File: src/rtl/seq_pkg.sv
// Shared types and defaults for the serial scan controller and its match core.
package seq_pkg;

    localparam int WORD_W_DEF = 8;
    localparam int PAT_W_DEF  = 8;
    localparam int CNT_W_DEF  = 16;

    typedef enum logic [1:0] {
        IDLE  = 2'd0,
        LOAD  = 2'd1,
        SHIFT = 2'd2,
        DONE  = 2'd3
    } scan_state_e;

    // Folds an out-of-range pattern length into 1..max_len.
    function automatic int clamp_len(input int len, input int max_len);
        if (len < 1)
            return 1;
        else if (len > max_len)
            return max_len;
        else
            return len;
    endfunction

endpackage

File: src/rtl/seq_match_core.sv
// Bit history shift register with a length-masked pattern compare; match is registered
// and reflects the history including the bit shifted in on the previous cycle.
module seq_match_core
    import seq_pkg::*;
#(
    parameter int PAT_W = PAT_W_DEF,
    parameter int LEN_W = $clog2(PAT_W) + 1
) (
    input  logic             clk,
    input  logic             rst,
    input  logic             clr,
    input  logic             shift_en,
    input  logic             bit_in,
    input  logic [PAT_W-1:0] pattern,
    input  logic [LEN_W-1:0] pat_len,
    output logic             match
);

    // Only PAT_W-1 past bits need storing; the incoming bit completes the window.
    logic [PAT_W-2:0] hist_q;
    logic [PAT_W-1:0] hist_nxt;
    logic [PAT_W-1:0] mask;
    logic [LEN_W-1:0] seen_q;
    logic [LEN_W-1:0] seen_nxt;
    logic             hit;

    // NOTE: every signal written in always_comb gets a value before any branch,
    // otherwise synthesis infers a latch to hold it.
    always_comb begin
        hist_nxt = {hist_q, bit_in};
        seen_nxt = (seen_q >= pat_len) ? seen_q : seen_q + 1'b1;
        for (int i = 0; i < PAT_W; i++) begin
            mask[i] = (i < int'(pat_len));
        end
        hit = (seen_nxt >= pat_len) && (((hist_nxt ^ pattern) & mask) == '0);
    end

    // NOTE: registers are updated with non-blocking assignments so every flop
    // samples pre-edge values regardless of statement order.
    always_ff @(posedge clk) begin
        if (rst || clr) begin
            hist_q <= '0;
            seen_q <= '0;
            match  <= 1'b0;
        end else if (shift_en) begin
            hist_q <= hist_nxt[PAT_W-2:0];
            seen_q <= seen_nxt;
            match  <= hit;
        end else begin
            match  <= 1'b0;
        end
    end

endmodule

File: src/rtl/seq_scan_ctrl.sv
// Word-to-bit scan controller: handshake, MSB-first serialiser, match counting and stop logic.
// Optional SEQ_SCAN_FIRST_POS_EN adds first_pos, the stream index of the first match's last bit.
module seq_scan_ctrl
    import seq_pkg::*;
#(
    parameter int WORD_W = WORD_W_DEF,
    parameter int PAT_W  = PAT_W_DEF,
    parameter int CNT_W  = CNT_W_DEF
) (
    input  logic                  clk,
    input  logic                  rst,
    input  logic                  start,
    input  logic                  abort,
    input  logic [PAT_W-1:0]      pattern,
    input  logic [$clog2(PAT_W):0] pat_len,
    input  logic [CNT_W-1:0]      match_limit,
    input  logic                  in_valid,
    input  logic [WORD_W-1:0]     in_data,
    output logic                  in_ready,
    output logic                  busy,
    output logic                  match_pulse,
    output logic [CNT_W-1:0]      match_count,
    output logic                  done
`ifdef SEQ_SCAN_FIRST_POS_EN
    ,
    output logic [31:0]           first_pos
`endif
);

    localparam int LEN_W  = $clog2(PAT_W) + 1;
    localparam int BIDX_W = $clog2(WORD_W);
    localparam logic [CNT_W-1:0] CNT_MAX = '1;

    scan_state_e       state;
    scan_state_e       state_nxt;
    logic [WORD_W-1:0] word_q;
    logic [BIDX_W-1:0] bit_idx;
    logic [PAT_W-1:0]  pattern_q;
    logic [LEN_W-1:0]  len_q;
    logic [LEN_W-1:0]  len_eff;
    logic [CNT_W-1:0]  limit_q;
    logic [CNT_W-1:0]  count_q;
    logic              start_scan;
    logic              accept;
    logic              shift_en;
    logic              limit_hit;
    logic              stop;
    logic              match;

    always_comb begin
        start_scan  = (state == IDLE) && start;
        in_ready    = (state == LOAD);
        busy        = (state == LOAD) || (state == SHIFT);
        done        = (state == DONE);
        match_pulse = match;
        len_eff     = LEN_W'(clamp_len(int'(pat_len), PAT_W));
        // count_q trails the pulse by a cycle; folding match in here makes the
        // visible count step in the same cycle as match_pulse.
        match_count = (match && (count_q != CNT_MAX)) ? count_q + 1'b1 : count_q;
        limit_hit   = match && (limit_q != '0) && (match_count == limit_q);
        stop        = busy && (abort || limit_hit);
        accept      = in_valid && in_ready && !stop;
        shift_en    = (state == SHIFT) && !stop;
    end

    always_comb begin
        state_nxt = state;
        unique case (state)
            IDLE:  if (start_scan) state_nxt = LOAD;
            LOAD: begin
                if (stop)
                    state_nxt = DONE;
                else if (in_valid)
                    state_nxt = SHIFT;
            end
            SHIFT: begin
                if (stop)
                    state_nxt = DONE;
                else if (bit_idx == '0)
                    state_nxt = LOAD;
            end
            DONE:  state_nxt = IDLE;
            default: state_nxt = IDLE;
        endcase
    end

    always_ff @(posedge clk) begin
        if (rst) begin
            state     <= IDLE;
            word_q    <= '0;
            bit_idx   <= '0;
            pattern_q <= '0;
            len_q     <= LEN_W'(1);
            limit_q   <= '0;
            count_q   <= '0;
        end else begin
            state <= state_nxt;
            if (start_scan) begin
                pattern_q <= pattern;
                len_q     <= len_eff;
                limit_q   <= match_limit;
                count_q   <= '0;
            end else begin
                count_q   <= match_count;
            end
            if (accept) begin
                word_q  <= in_data;
                bit_idx <= BIDX_W'(WORD_W - 1);
            end else if (shift_en) begin
                bit_idx <= bit_idx - 1'b1;
            end
        end
    end

    seq_match_core #(
        .PAT_W (PAT_W),
        .LEN_W (LEN_W)
    ) u_core (
        .clk      (clk),
        .rst      (rst),
        .clr      (start_scan),
        .shift_en (shift_en),
        .bit_in   (word_q[bit_idx]),
        .pattern  (pattern_q),
        .pat_len  (len_q),
        .match    (match)
    );

`ifdef SEQ_SCAN_FIRST_POS_EN
    logic [31:0] pos_cnt;

    // During a match cycle pos_cnt already includes the completing bit.
    always_ff @(posedge clk) begin
        if (rst || start_scan) begin
            pos_cnt   <= '0;
            first_pos <= '1;
        end else begin
            if (shift_en)
                pos_cnt <= pos_cnt + 1'b1;
            if (match && (first_pos == '1))
                first_pos <= pos_cnt - 1'b1;
        end
    end
`endif

endmodule

File: config.mk
export PLATFORM = asap7
export DESIGN_NAME = seq_scan_ctrl
export DESIGN_NICKNAME = d
export VERILOG_FILES = /design/src/rtl/seq_pkg.sv /design/src/rtl/seq_match_core.sv /design/src/rtl/seq_scan_ctrl.sv
export SDC_FILE = /design/constraint.sdc
export NUM_CORES = 1
export LEC_CHECK = 0
export ABC_AREA = 1
export BUFFER_PORTS_ARGS = -buffer_cell BUFx2_ASAP7_75t_R
export CAP_MARGIN = 20
export CORE_UTILIZATION = 54
export CORNER = TC
export DETAILED_ROUTE_END_ITERATION = 10
export GPL_TIMING_DRIVEN = 0
export PLACE_DENSITY = 0.79
export RECOVER_POWER = 100
export SLEW_MARGIN = 20
export SYNTH_ARGS = -nofsm -noshare
export SYNTH_HDL_FRONTEND = slang
export SYNTH_HIERARCHICAL = 1
export SYNTH_MINIMUM_KEEP_SIZE = 0
export SYNTH_SLANG_ARGS = --single-unit
File: constraint.sdc
# times in ps, capacitances in fF
create_clock -name clk -period 560 [get_ports clk]
set_clock_uncertainty 10 [all_clocks]
set_input_delay 28 -clock clk [delete_from_list [all_inputs] [get_ports clk]]
set_output_delay 28 -clock clk [all_outputs]
set_load 2 [all_outputs]
==> results of run 1 <==
sequential cells by signal, indices dropped and copies added (netlist names):
register	flops
u_core/hist_q	7
u_core/match	1
len_q	4
state	2
bit_idx	3
limit_q	16
u_core/seen_q	4
pattern_q	8
word_q	8
count_q	16
what timing repair did:
action                                  CTS  global route
gates resized for setup                   2             6
setup buffers                             8            14
endpoints found under the setup margin   12            11
pin swaps                                 2             6
hold buffers                             60             4
endpoints found under the hold margin    35             4
final timing paths:
| path | start | end | slack [ps] | depth (start not counted) |
|---|---|---|---|---|
| max reg2reg | count_q[4] | u_core/match | 26 | 23 |
| min reg2reg | u_core/hist_q[5] | u_core/hist_q[6] | 54 | 1 |
| min | in_data[2] | word_q[2] | 3 | 5 |
| max | count_q[4] | u_core/match | 26 | 23 |
kinds of logic (layout without fill, tap and decap cells):
family,after synthesis,after routing,synth area share [%]
XOR/XNOR,26,26,6.03
flip-flops,69,69,28.6
buffers and inverters,115,276,9.32
AND/OR/NAND/NOR,217,217,29.8
AO/OA/AOI/OAI,169,169,26.3
layout make-up:
| class | instances | area share [%] |
|---|---|---|
| clock inverters | 2 | 0.205 |
| well taps | 82 | 2.80 |
| inverters | 87 | 4.49 |
| flip-flops and latches | 69 | 23.6 |
| multi-input cells | 412 | 51.2 |
| repair buffers | 146 | 12.8 |
| clock buffers | 14 | 1.81 |
| plain buffers | 27 | 3.06 |
metal layers:
layer	track usage [%]	share of wire, %	wire length, um	vias to the layer above
M1	-	-	-	2199
M2	19.5	36	499	2835
M3	21.5	53	744	227
M4	2.99	6.8	95	56
M5	3.57	4.6	64	0
M6	0	0	0	0
M7	0	0	0	-
power breakdown:
part	switching, mW	internal (mW)	total (mW)
logic	0.0715	0.0653	0.137
clock network	0.0530	0.0507	0.104
registers	0.00817	0.164	0.173
critical path, stage by stage (launching register included):
cell and delay [ps]:
DFFHQNx1 56, BUFx6f 23, NOR2x1 20, NAND2x2 24, NOR2x2 18, AOI21x1 27, BUFx4 36, OAI21x1 13
AND2x2 24, XOR2x2 34, NOR2x1 11, NAND2x1 13, NOR2x1 16, AOI21x1 24, BUFx6f 24, AND2x6 31
NAND2x1 14, AOI21x1 17, NAND2x1 12, NOR2x1 13, NAND2x1 11, AOI21x1 19, NAND2x2 13, NOR2x2 10
per-stage QoR:
step | setup TNS [ps] | worst slack, ps
floorplan | 0 | 0.997
global placement | -336 | -48.6
CTS | 0 | 1.68
global route | 0 | 3.96
detailed placement | -399 | -53.8
finish | 0 | 26.0
cells in the final DEF (no fill, tap or decap), types with 2 or more instances in the layout:
master    count
INVx2         2
AOI21x1      44
DFFHQNx2      3
BUFx10        2
DFFHQNx1     66
NAND2x2       8
AO32x1        2
XOR2x1        5
AND3x1       13
BUFx3        17
BUFx6f        7
OR2x2         2
INVx1        85
NAND2x1      73
NOR2x1       63
OA211x2       5
OR3x1         5
BUFx4        11
AO21x1        9
BUFx2       147
OAI21x1      37
AND2x2       28
NOR3x1        6
XOR2x2       11
OA21x2       70
NOR2x2        7
XNOR2x2      10
NAND3x1       6
AND4x1        4
BUFx4f        3
==> impl_results.md, run 1 <==
- CP required: 602 ps
- Dominant cell type by area after synthesis: DFFHQNx1
- Highest Clock Rate: 1870 MHz
- Register area: 20.2 sq um
- Register area share after synthesis: 28.6%
- Slew Viols, Final: 0
- Full die area: 180 sq um
- PwrDens: 4840 nW/um^2
- Hold Slack: 2.57 ps
- First-pass DRT Iterations: 3
- Post-route insts no fill: 839
- Fillcell total: 655
- Syn Area/Cell: 0.118 sq um
- Worst-path clk slew: 25 ps
- Vias per cell: 6.34
- Synthesis-to-layout area growth: 21.3%
- Cts bufs inserted: 9
- DIE WIDTH: 13.4 um
- Finished layout cell area: 85.4 sq um
- Port Buffers: 60
- RSZ-0062 raised after global routing: no
- Area share of the largest cell type after synthesis: 28.6%
- Post-DP Area: 77.1 sq um
- Routed WL: 1400 um
- Dpl cells: 738
- Crit Path Category: reg2reg
- ANT nets after route: 0
- Post-Syn Instances: 596
- Final setup vio count: 0
- Clk root buf: BUFx4
- Crit start category: flip-flop
- Largest net degree at the start of global routing: 15
- First-pass GRT wire length: 2250 um
- H-tree Lvls: 3
- Max cap viols: 0
- Top cells by count, synth: INVx1, NAND2x1, OA21x2
- Clock tree buffer depth: 2
- Top post-synthesis cells by area: DFFHQNx1, OA21x2, NAND2x1, NOR2x1, AOI21x1
- Post-DP HPWL: 1080 um
- Synthesized net count: 637
- Ys Warns: 33
- ANT cells: 0
- Drt drc: 0
- Share of cells above drive strength 1: 44.5%
- Count of cell types in the netlist: 32
- Worst slew pin tran: 90.1 ps
- Synth Flop Type: DFFHQNx1
- Row cnt: 41
- Starting DRC count in detailed routing: 55
- Crit Path Max Fanout: 14
- Max_slew headroom: 71.9%
- RD Place Congestion: 0.533
- Starting Density: 56.1%
- CORE AREA: 126 sq um
- Peak VDD IR: 0.00180 V
- Worst Setup End Kind: flip-flop
- GRT Residual Overflow: 0
- Final min period: 534 ps
- Die H: 13.4 um
- Worst-Skew Late Latency: 65 ps
- Outcome: completed
- Period Utilization, post-route: 95.4%
- Drt wl/cell: 1.67 um
- # nets final: 793
- Hold Crit Class: in2reg
- Arrival @ worst endpoint: 576 ps
- Multi-input logic area: 43.7 sq um
- Vias in the first global route: 5,067
- Mapped cell area: 70.4 sq um
- Clk sink count: 69
- All-layer global routing usage: 9.79%
- CTS tree: done
- Post-synth ARST share: 0%
- I/O pins: 61
- Most frequent cell after synthesis: INVx1
- Leak: 82.6 nW
- Layout Utilization: 68.0%
- Total vias in the final route: 5,317
- PnR Total Power: 413 uW
- Hold Vio Cnt, Final: 0
- Synth Register Bits: 69
No activity file was read; power rests on OpenSTA's default activity.
==> inputs of run 2 (changes only) <==
--- a/config.mk
+++ b/config.mk
@@ -10,6 +10,8 @@
 export CAP_MARGIN = 20
 export CORE_UTILIZATION = 54
 export CORNER = TC
+export CTS_BUF_LIST = BUFx4_ASAP7_75t_R BUFx8_ASAP7_75t_R BUFx16f_ASAP7_75t_R
+export CTS_CLUSTER_SIZE = 28
 export DETAILED_ROUTE_END_ITERATION = 10
 export GPL_TIMING_DRIVEN = 0
 export PLACE_DENSITY = 0.79
==> run 2 against run 1 <==
  * Fmax increased by 0.52%
  * Count of clock-buffer cells in the layout decreased by 2
  * Worst setup slack gained 2.7 ps
  * Combinational power about the same
  * Cell count down 0.12%
  * Via count shrank 0.13%
  * Worst hold slack better by 0.056 ps
  * Critical endpoint unchanged
==> impl_results.md, run 2 (synthesized netlist as in run 1, its figures left out) <==
- Vias per cell: 6.34
- All-layer global routing usage: 9.77%
- Largest net degree at the start of global routing: 15
- Max cap viols: 0
- Starting DRC count in detailed routing: 44
- Highest Clock Rate: 1880 MHz
- Fillcell total: 652
- ANT cells: 0
- Cts bufs inserted: 9
- Post-DP HPWL: 1080 um
- Clock tree buffer depth: 2
- Crit Path Category: reg2reg
- Worst-Skew Late Latency: 65 ps
- Routed WL: 1400 um
- Crit Path Max Fanout: 14
- Peak VDD IR: 0.00181 V
- Arrival @ worst endpoint: 573 ps
- Final setup vio count: 0
- Worst-path clk slew: 24 ps
- # nets final: 792
- CP required: 602 ps
- Commonest cells after routing, fill and taps aside: BUFx2, INVx1, NAND2x1, OA21x2, DFFHQNx1
- Full die area: 180 sq um
- Hold EP: word_q[6]
- Hold depth: 5
- Starting Density: 56.1%
- ANT nets after route: 0
- Leak: 82.1 nW
- R2r setup slk: 29 ps
- Hold path start: in_data[6]
- Worst Setup End Kind: flip-flop
- FF-to-FF path depth: 23
- Clk root buf: BUFx4
- H-tree Lvls: 3
- RR Endpoint: u_core/match
- Total vias in the final route: 5,310
- CORE AREA: 126 sq um
- First-pass GRT wire length: 2250 um
- Drt wl/cell: 1.67 um
- PnR Total Power: 404 uW
- Final min period: 531 ps
- First-pass DRT Iterations: 3
- Row cnt: 41
- Most common cell after layout, fill and taps aside: BUFx2
- I/O pins: 61
- DIE WIDTH: 13.4 um
- CP startpoint: count_q[4]
- Port Buffers: 60
- Max_slew headroom: 72.0%
- Drt drc: 0
- Hold Crit Class: in2reg
- Slew Viols, Final: 0
- PwrDens: 4740 nW/um^2
- CTS tree: done
- Period Utilization, post-route: 94.9%
- Biggest regs: count_q (16), limit_q (16)
- Crit start category: flip-flop
- Worst slew pin tran: 89.6 ps
- Hold Vio Cnt, Final: 0
- Die H: 13.4 um
- RSZ-0062 raised after global routing: no
- Clk sink count: 69
- Outcome: completed
- GRT Residual Overflow: 0
- Synthesis-to-layout area growth: 20.9%
- Vias in the first global route: 5,061
- RD Place Congestion: 0.533
- Setup_tns: 0 ps
- R2r startpoint: count_q[4]
- Share of cells above drive strength 1: 44.4%
run 2: cell types whose count changed in the layout (fill, tap and decap cells not counted), sizes merged:
cell  delta
INV      +2
BUF      -3
run 2: per-stage QoR:
stage               util, %  hold slack (ps)  setup slack, ps  area, sq um  cells
floorplan                 -             28.4            0.997         70.4    596
global placement       61.5             45.3            -48.6         77.1    738
detailed placement     61.5             45.4            -53.8         77.1    738
CTS                    66.8            0.608             1.77         83.8    821
global route           67.8           0.0377             3.96         85.1    838
finish                 67.8             2.62             28.8         85.1    838
run 2: final cells by class:
class	count	area [sq um]	share of cell area, %
Buffer	27	2.61	3.07
Clock buffer	12	1.22	1.44
Clock inverter	4	0.292	0.343
Inverter	87	3.83	4.50
Multi-Input combinational cell	412	43.7	51.4
Sequential cell	69	20.2	23.7
Tap cell	82	2.39	2.81
Timing Repair Buffer	145	10.9	12.8
run 2: power breakdown:
group | switching [mW] | leakage, nW | internal (mW)
clock | 0.0532 | 1.74 | 0.0409
combinational | 0.0716 | 64.9 | 0.0653
sequential | 0.00816 | 15.5 | 0.164
run 2: worst max path at each step:
stage,endpoint,depth (start not counted),slack (ps)
detailed placement,u_core/seen_q[3],19,-54
CTS,u_core/match,21,2
global route,u_core/match,23,4
global placement,u_core/hist_q[6],19,-49
finish,u_core/match,23,29
floorplan,u_core/hist_q[6],19,1
run 2: repair_timing:
item | CTS | global route
setup buffers | 8 | 14
gates resized for setup | 2 | 6
setup endpoints to repair | 12 | 11
hold buffers | 60 | 3
endpoints found under the hold margin | 35 | 3
pin swaps | 2 | 6
run 2: metal layers:
layer	vias up	global-route usage, %	wire length (um)
M5	0	3.68	66
M1	2197	-	-
M4	54	2.91	103
M2	2811	19.5	491
M3	248	21.4	741
M6	0	0	0
M7	-	0	0
run 2: worst max-delay path, cell delays in order, from the launching register on:
cell      delay, ps
DFFHQNx1         56
BUFx6f           23
NOR2x1           20
NAND2x2          24
NOR2x2           18
AOI21x1          27
BUFx4            36
OAI21x1          13
AND2x2           24
XOR2x2           34
NOR2x1           11
NAND2x1          13
NOR2x1           16
AOI21x1          23
BUFx6f           24
AND2x6           31
NAND2x1          14
AOI21x1          17
NAND2x1          12
NOR2x1           13
NAND2x1          11
AOI21x1          19
NAND2x2          13
NOR2x2           10
==> inputs of run 3 (changes only) <==
--- a/config.mk
+++ b/config.mk
@@ -16,6 +16,7 @@
 export GPL_TIMING_DRIVEN = 0
 export PLACE_DENSITY = 0.79
 export RECOVER_POWER = 100
+export REMOVE_ABC_BUFFERS = 1
 export SLEW_MARGIN = 20
 export SYNTH_ARGS = -nofsm -noshare
 export SYNTH_HDL_FRONTEND = slang
==> run 3 against run 2 <==
  * Design area is 4.8% lower
  * Total power is 1.6% higher
  * Sequential power hardly changed
  * Global-route usage is 0.58 points lower
  * Fmax is 0.59% lower
  * Clock power is 14% higher
  * Worst hold slack better by 0.18 ps
  * Non-clock buffer count is 47 lower
  * Routed wire length is 7.4% lower
  * Critical path type unchanged
  * Via count is 5.7% lower
==> impl_results.md, run 3 (synthesized netlist as in run 1, its figures left out) <==
- Crit start category: flip-flop
- RD Place Congestion: 0.517
- First-pass GRT wire length: 2150 um
- Post-DP HPWL: 969 um
- Arrival @ worst endpoint: 576 ps
- Vias in the first global route: 4,952
- Starting Density: 56.1%
- Biggest regs: count_q (16), limit_q (16)
- Worst-path clk slew: 23 ps
- Cts bufs inserted: 9
- Routed WL: 1300 um
- CTS resizes: 0
- # nets final: 745
- I/O pins: 61
- Layout Utilization: 64.6%
- Final setup vio count: 0
- CTS tree: done
- Synthesis-to-layout area growth: 15.1%
- Worst-Skew Late Latency: 63 ps
- Vias per cell: 6.33
- Hold Vio Cnt, Final: 0
- Clk sink count: 69
- Final min period: 534 ps
- First-pass DRT Iterations: 4
- FF-to-FF path depth: 21
- Commonest cells after routing, fill and taps aside: BUFx2, INVx1, NAND2x1, OA21x2, DFFHQNx1
- RSZ-0062 raised after global routing: no
- Outcome: completed
- Max_slew headroom: 30.8%
- GRT Residual Overflow: 0
- Share of cells above drive strength 1: 40.1%
- Leak: 74.1 nW
- Starting DRC count in detailed routing: 110
- PnR Total Power: 410 uW
- Crit Path Category: reg2reg
- Die H: 13.4 um
- Full die area: 180 sq um
- Row cnt: 41
- ANT nets after route: 0
- PwrDens: 5060 nW/um^2
- Hold Slack: 2.81 ps
- Hold depth: 3
- Total vias in the final route: 5,008
- Hold Crit Class: in2reg
- Max cap viols: 0
- Crit Path Max Fanout: 14
- CP required: 602 ps
- Post-route insts no fill: 791
- Worst slew pin tran: 221 ps
- Drt wl/cell: 1.64 um
- Highest Clock Rate: 1870 MHz
- Dpl cells: 711
- Period Utilization, post-route: 95.4%
- Peak VDD IR: 0.00199 V
- Fillcell total: 612
- Slew Viols, Final: 0
- Clk root buf: BUFx4
- CORE AREA: 126 sq um
- Clock tree buffer depth: 2
- ANT cells: 0
- Most common cell after layout, fill and taps aside: BUFx2
- All-layer global routing usage: 9.19%
- Port Buffers: 60
- Worst Setup End Kind: flip-flop
- Drt drc: 0
- Largest net degree at the start of global routing: 33
- DIE WIDTH: 13.4 um
- H-tree Lvls: 3
[run 3: cell types whose count changed in the layout (fill, tap and decap cells not counted), sizes merged]
cell  before  now
INV       91   90
BUF      184  138
[run 3: routing by layer]
metal  global-route usage (%)  routed length [um]  vias to the layer above
M1                          -                   -                     2103
M2                       18.7                 482                     2682
M7                          0                   0                        -
M5                       3.64                  53                        0
M3                       20.1                 683                      176
M4                       2.22                  79                       47
M6                          0                   0                        0
[run 3: final cells by class]
| class | instances | area, sq um | share of cell area (%) |
|---|---|---|---|
| repair buffers | 125 | 9.26 | 11.4 |
| multi-input cells | 412 | 43.6 | 53.9 |
| clock buffers | 13 | 1.62 | 2.00 |
| flip-flops and latches | 69 | 20.1 | 24.8 |
| clock inverters | 3 | 0.190 | 0.234 |
| inverters | 87 | 3.82 | 4.71 |
| well taps | 82 | 2.39 | 2.95 |
[run 3: critical path: stages, from the launching register on]
cell and delay [ps]:
DFFHQNx1 76, NOR2x2 30, NAND2x2 33, NOR2x2 28
NAND2x1 54, AOI21x1 31, OAI21x1 19, NAND2x1 12
NAND2x1 17, NOR2x1 14, NAND2x1 13, NOR2x1 15
AOI21x1 18, AND2x4 35, NAND2x1 16, AOI21x1 18
NAND2x1 12, NOR2x1 12, NAND2x1 11, AOI21x1 18
NAND2x2 12, NOR2x2 10
[run 3: power breakdown]
group / internal, mW / switching (mW)
logic: 0.0606 / 0.0678
clock network: 0.0546 / 0.0525
registers: 0.164 / 0.0102
[run 3: worst paths after layout]
| path | start | end | slack (ps) |
|---|---|---|---|
| worst max-delay path | count_q[0] | u_core/match | 26 |
| worst min-delay path | rst | bit_idx[2] | 3 |
| worst max register to register | count_q[0] | u_core/match | 26 |
| worst min register to register | u_core/hist_q[5] | u_core/hist_q[6] | 53 |
[run 3: what timing repair did]
action / in CTS / in global routing
endpoints found under the hold margin: 39 / 1
setup endpoints to repair: 12 / 0
setup buffers: 2 / 0
hold buffers: 61 / 1
[run 3: metrics by stage]
stage / setup WS, ps / instance area, sq um / TNS, ps
floorplan: -31.2 / 67.6 / -113
global placement: -78.6 / 74.4 / -729
detailed placement: -52.0 / 74.5 / -474
CTS: 25.5 / 81.0 / 0
global route: 1.90 / 81.0 / 0
finish: 25.6 / 81.0 / 0
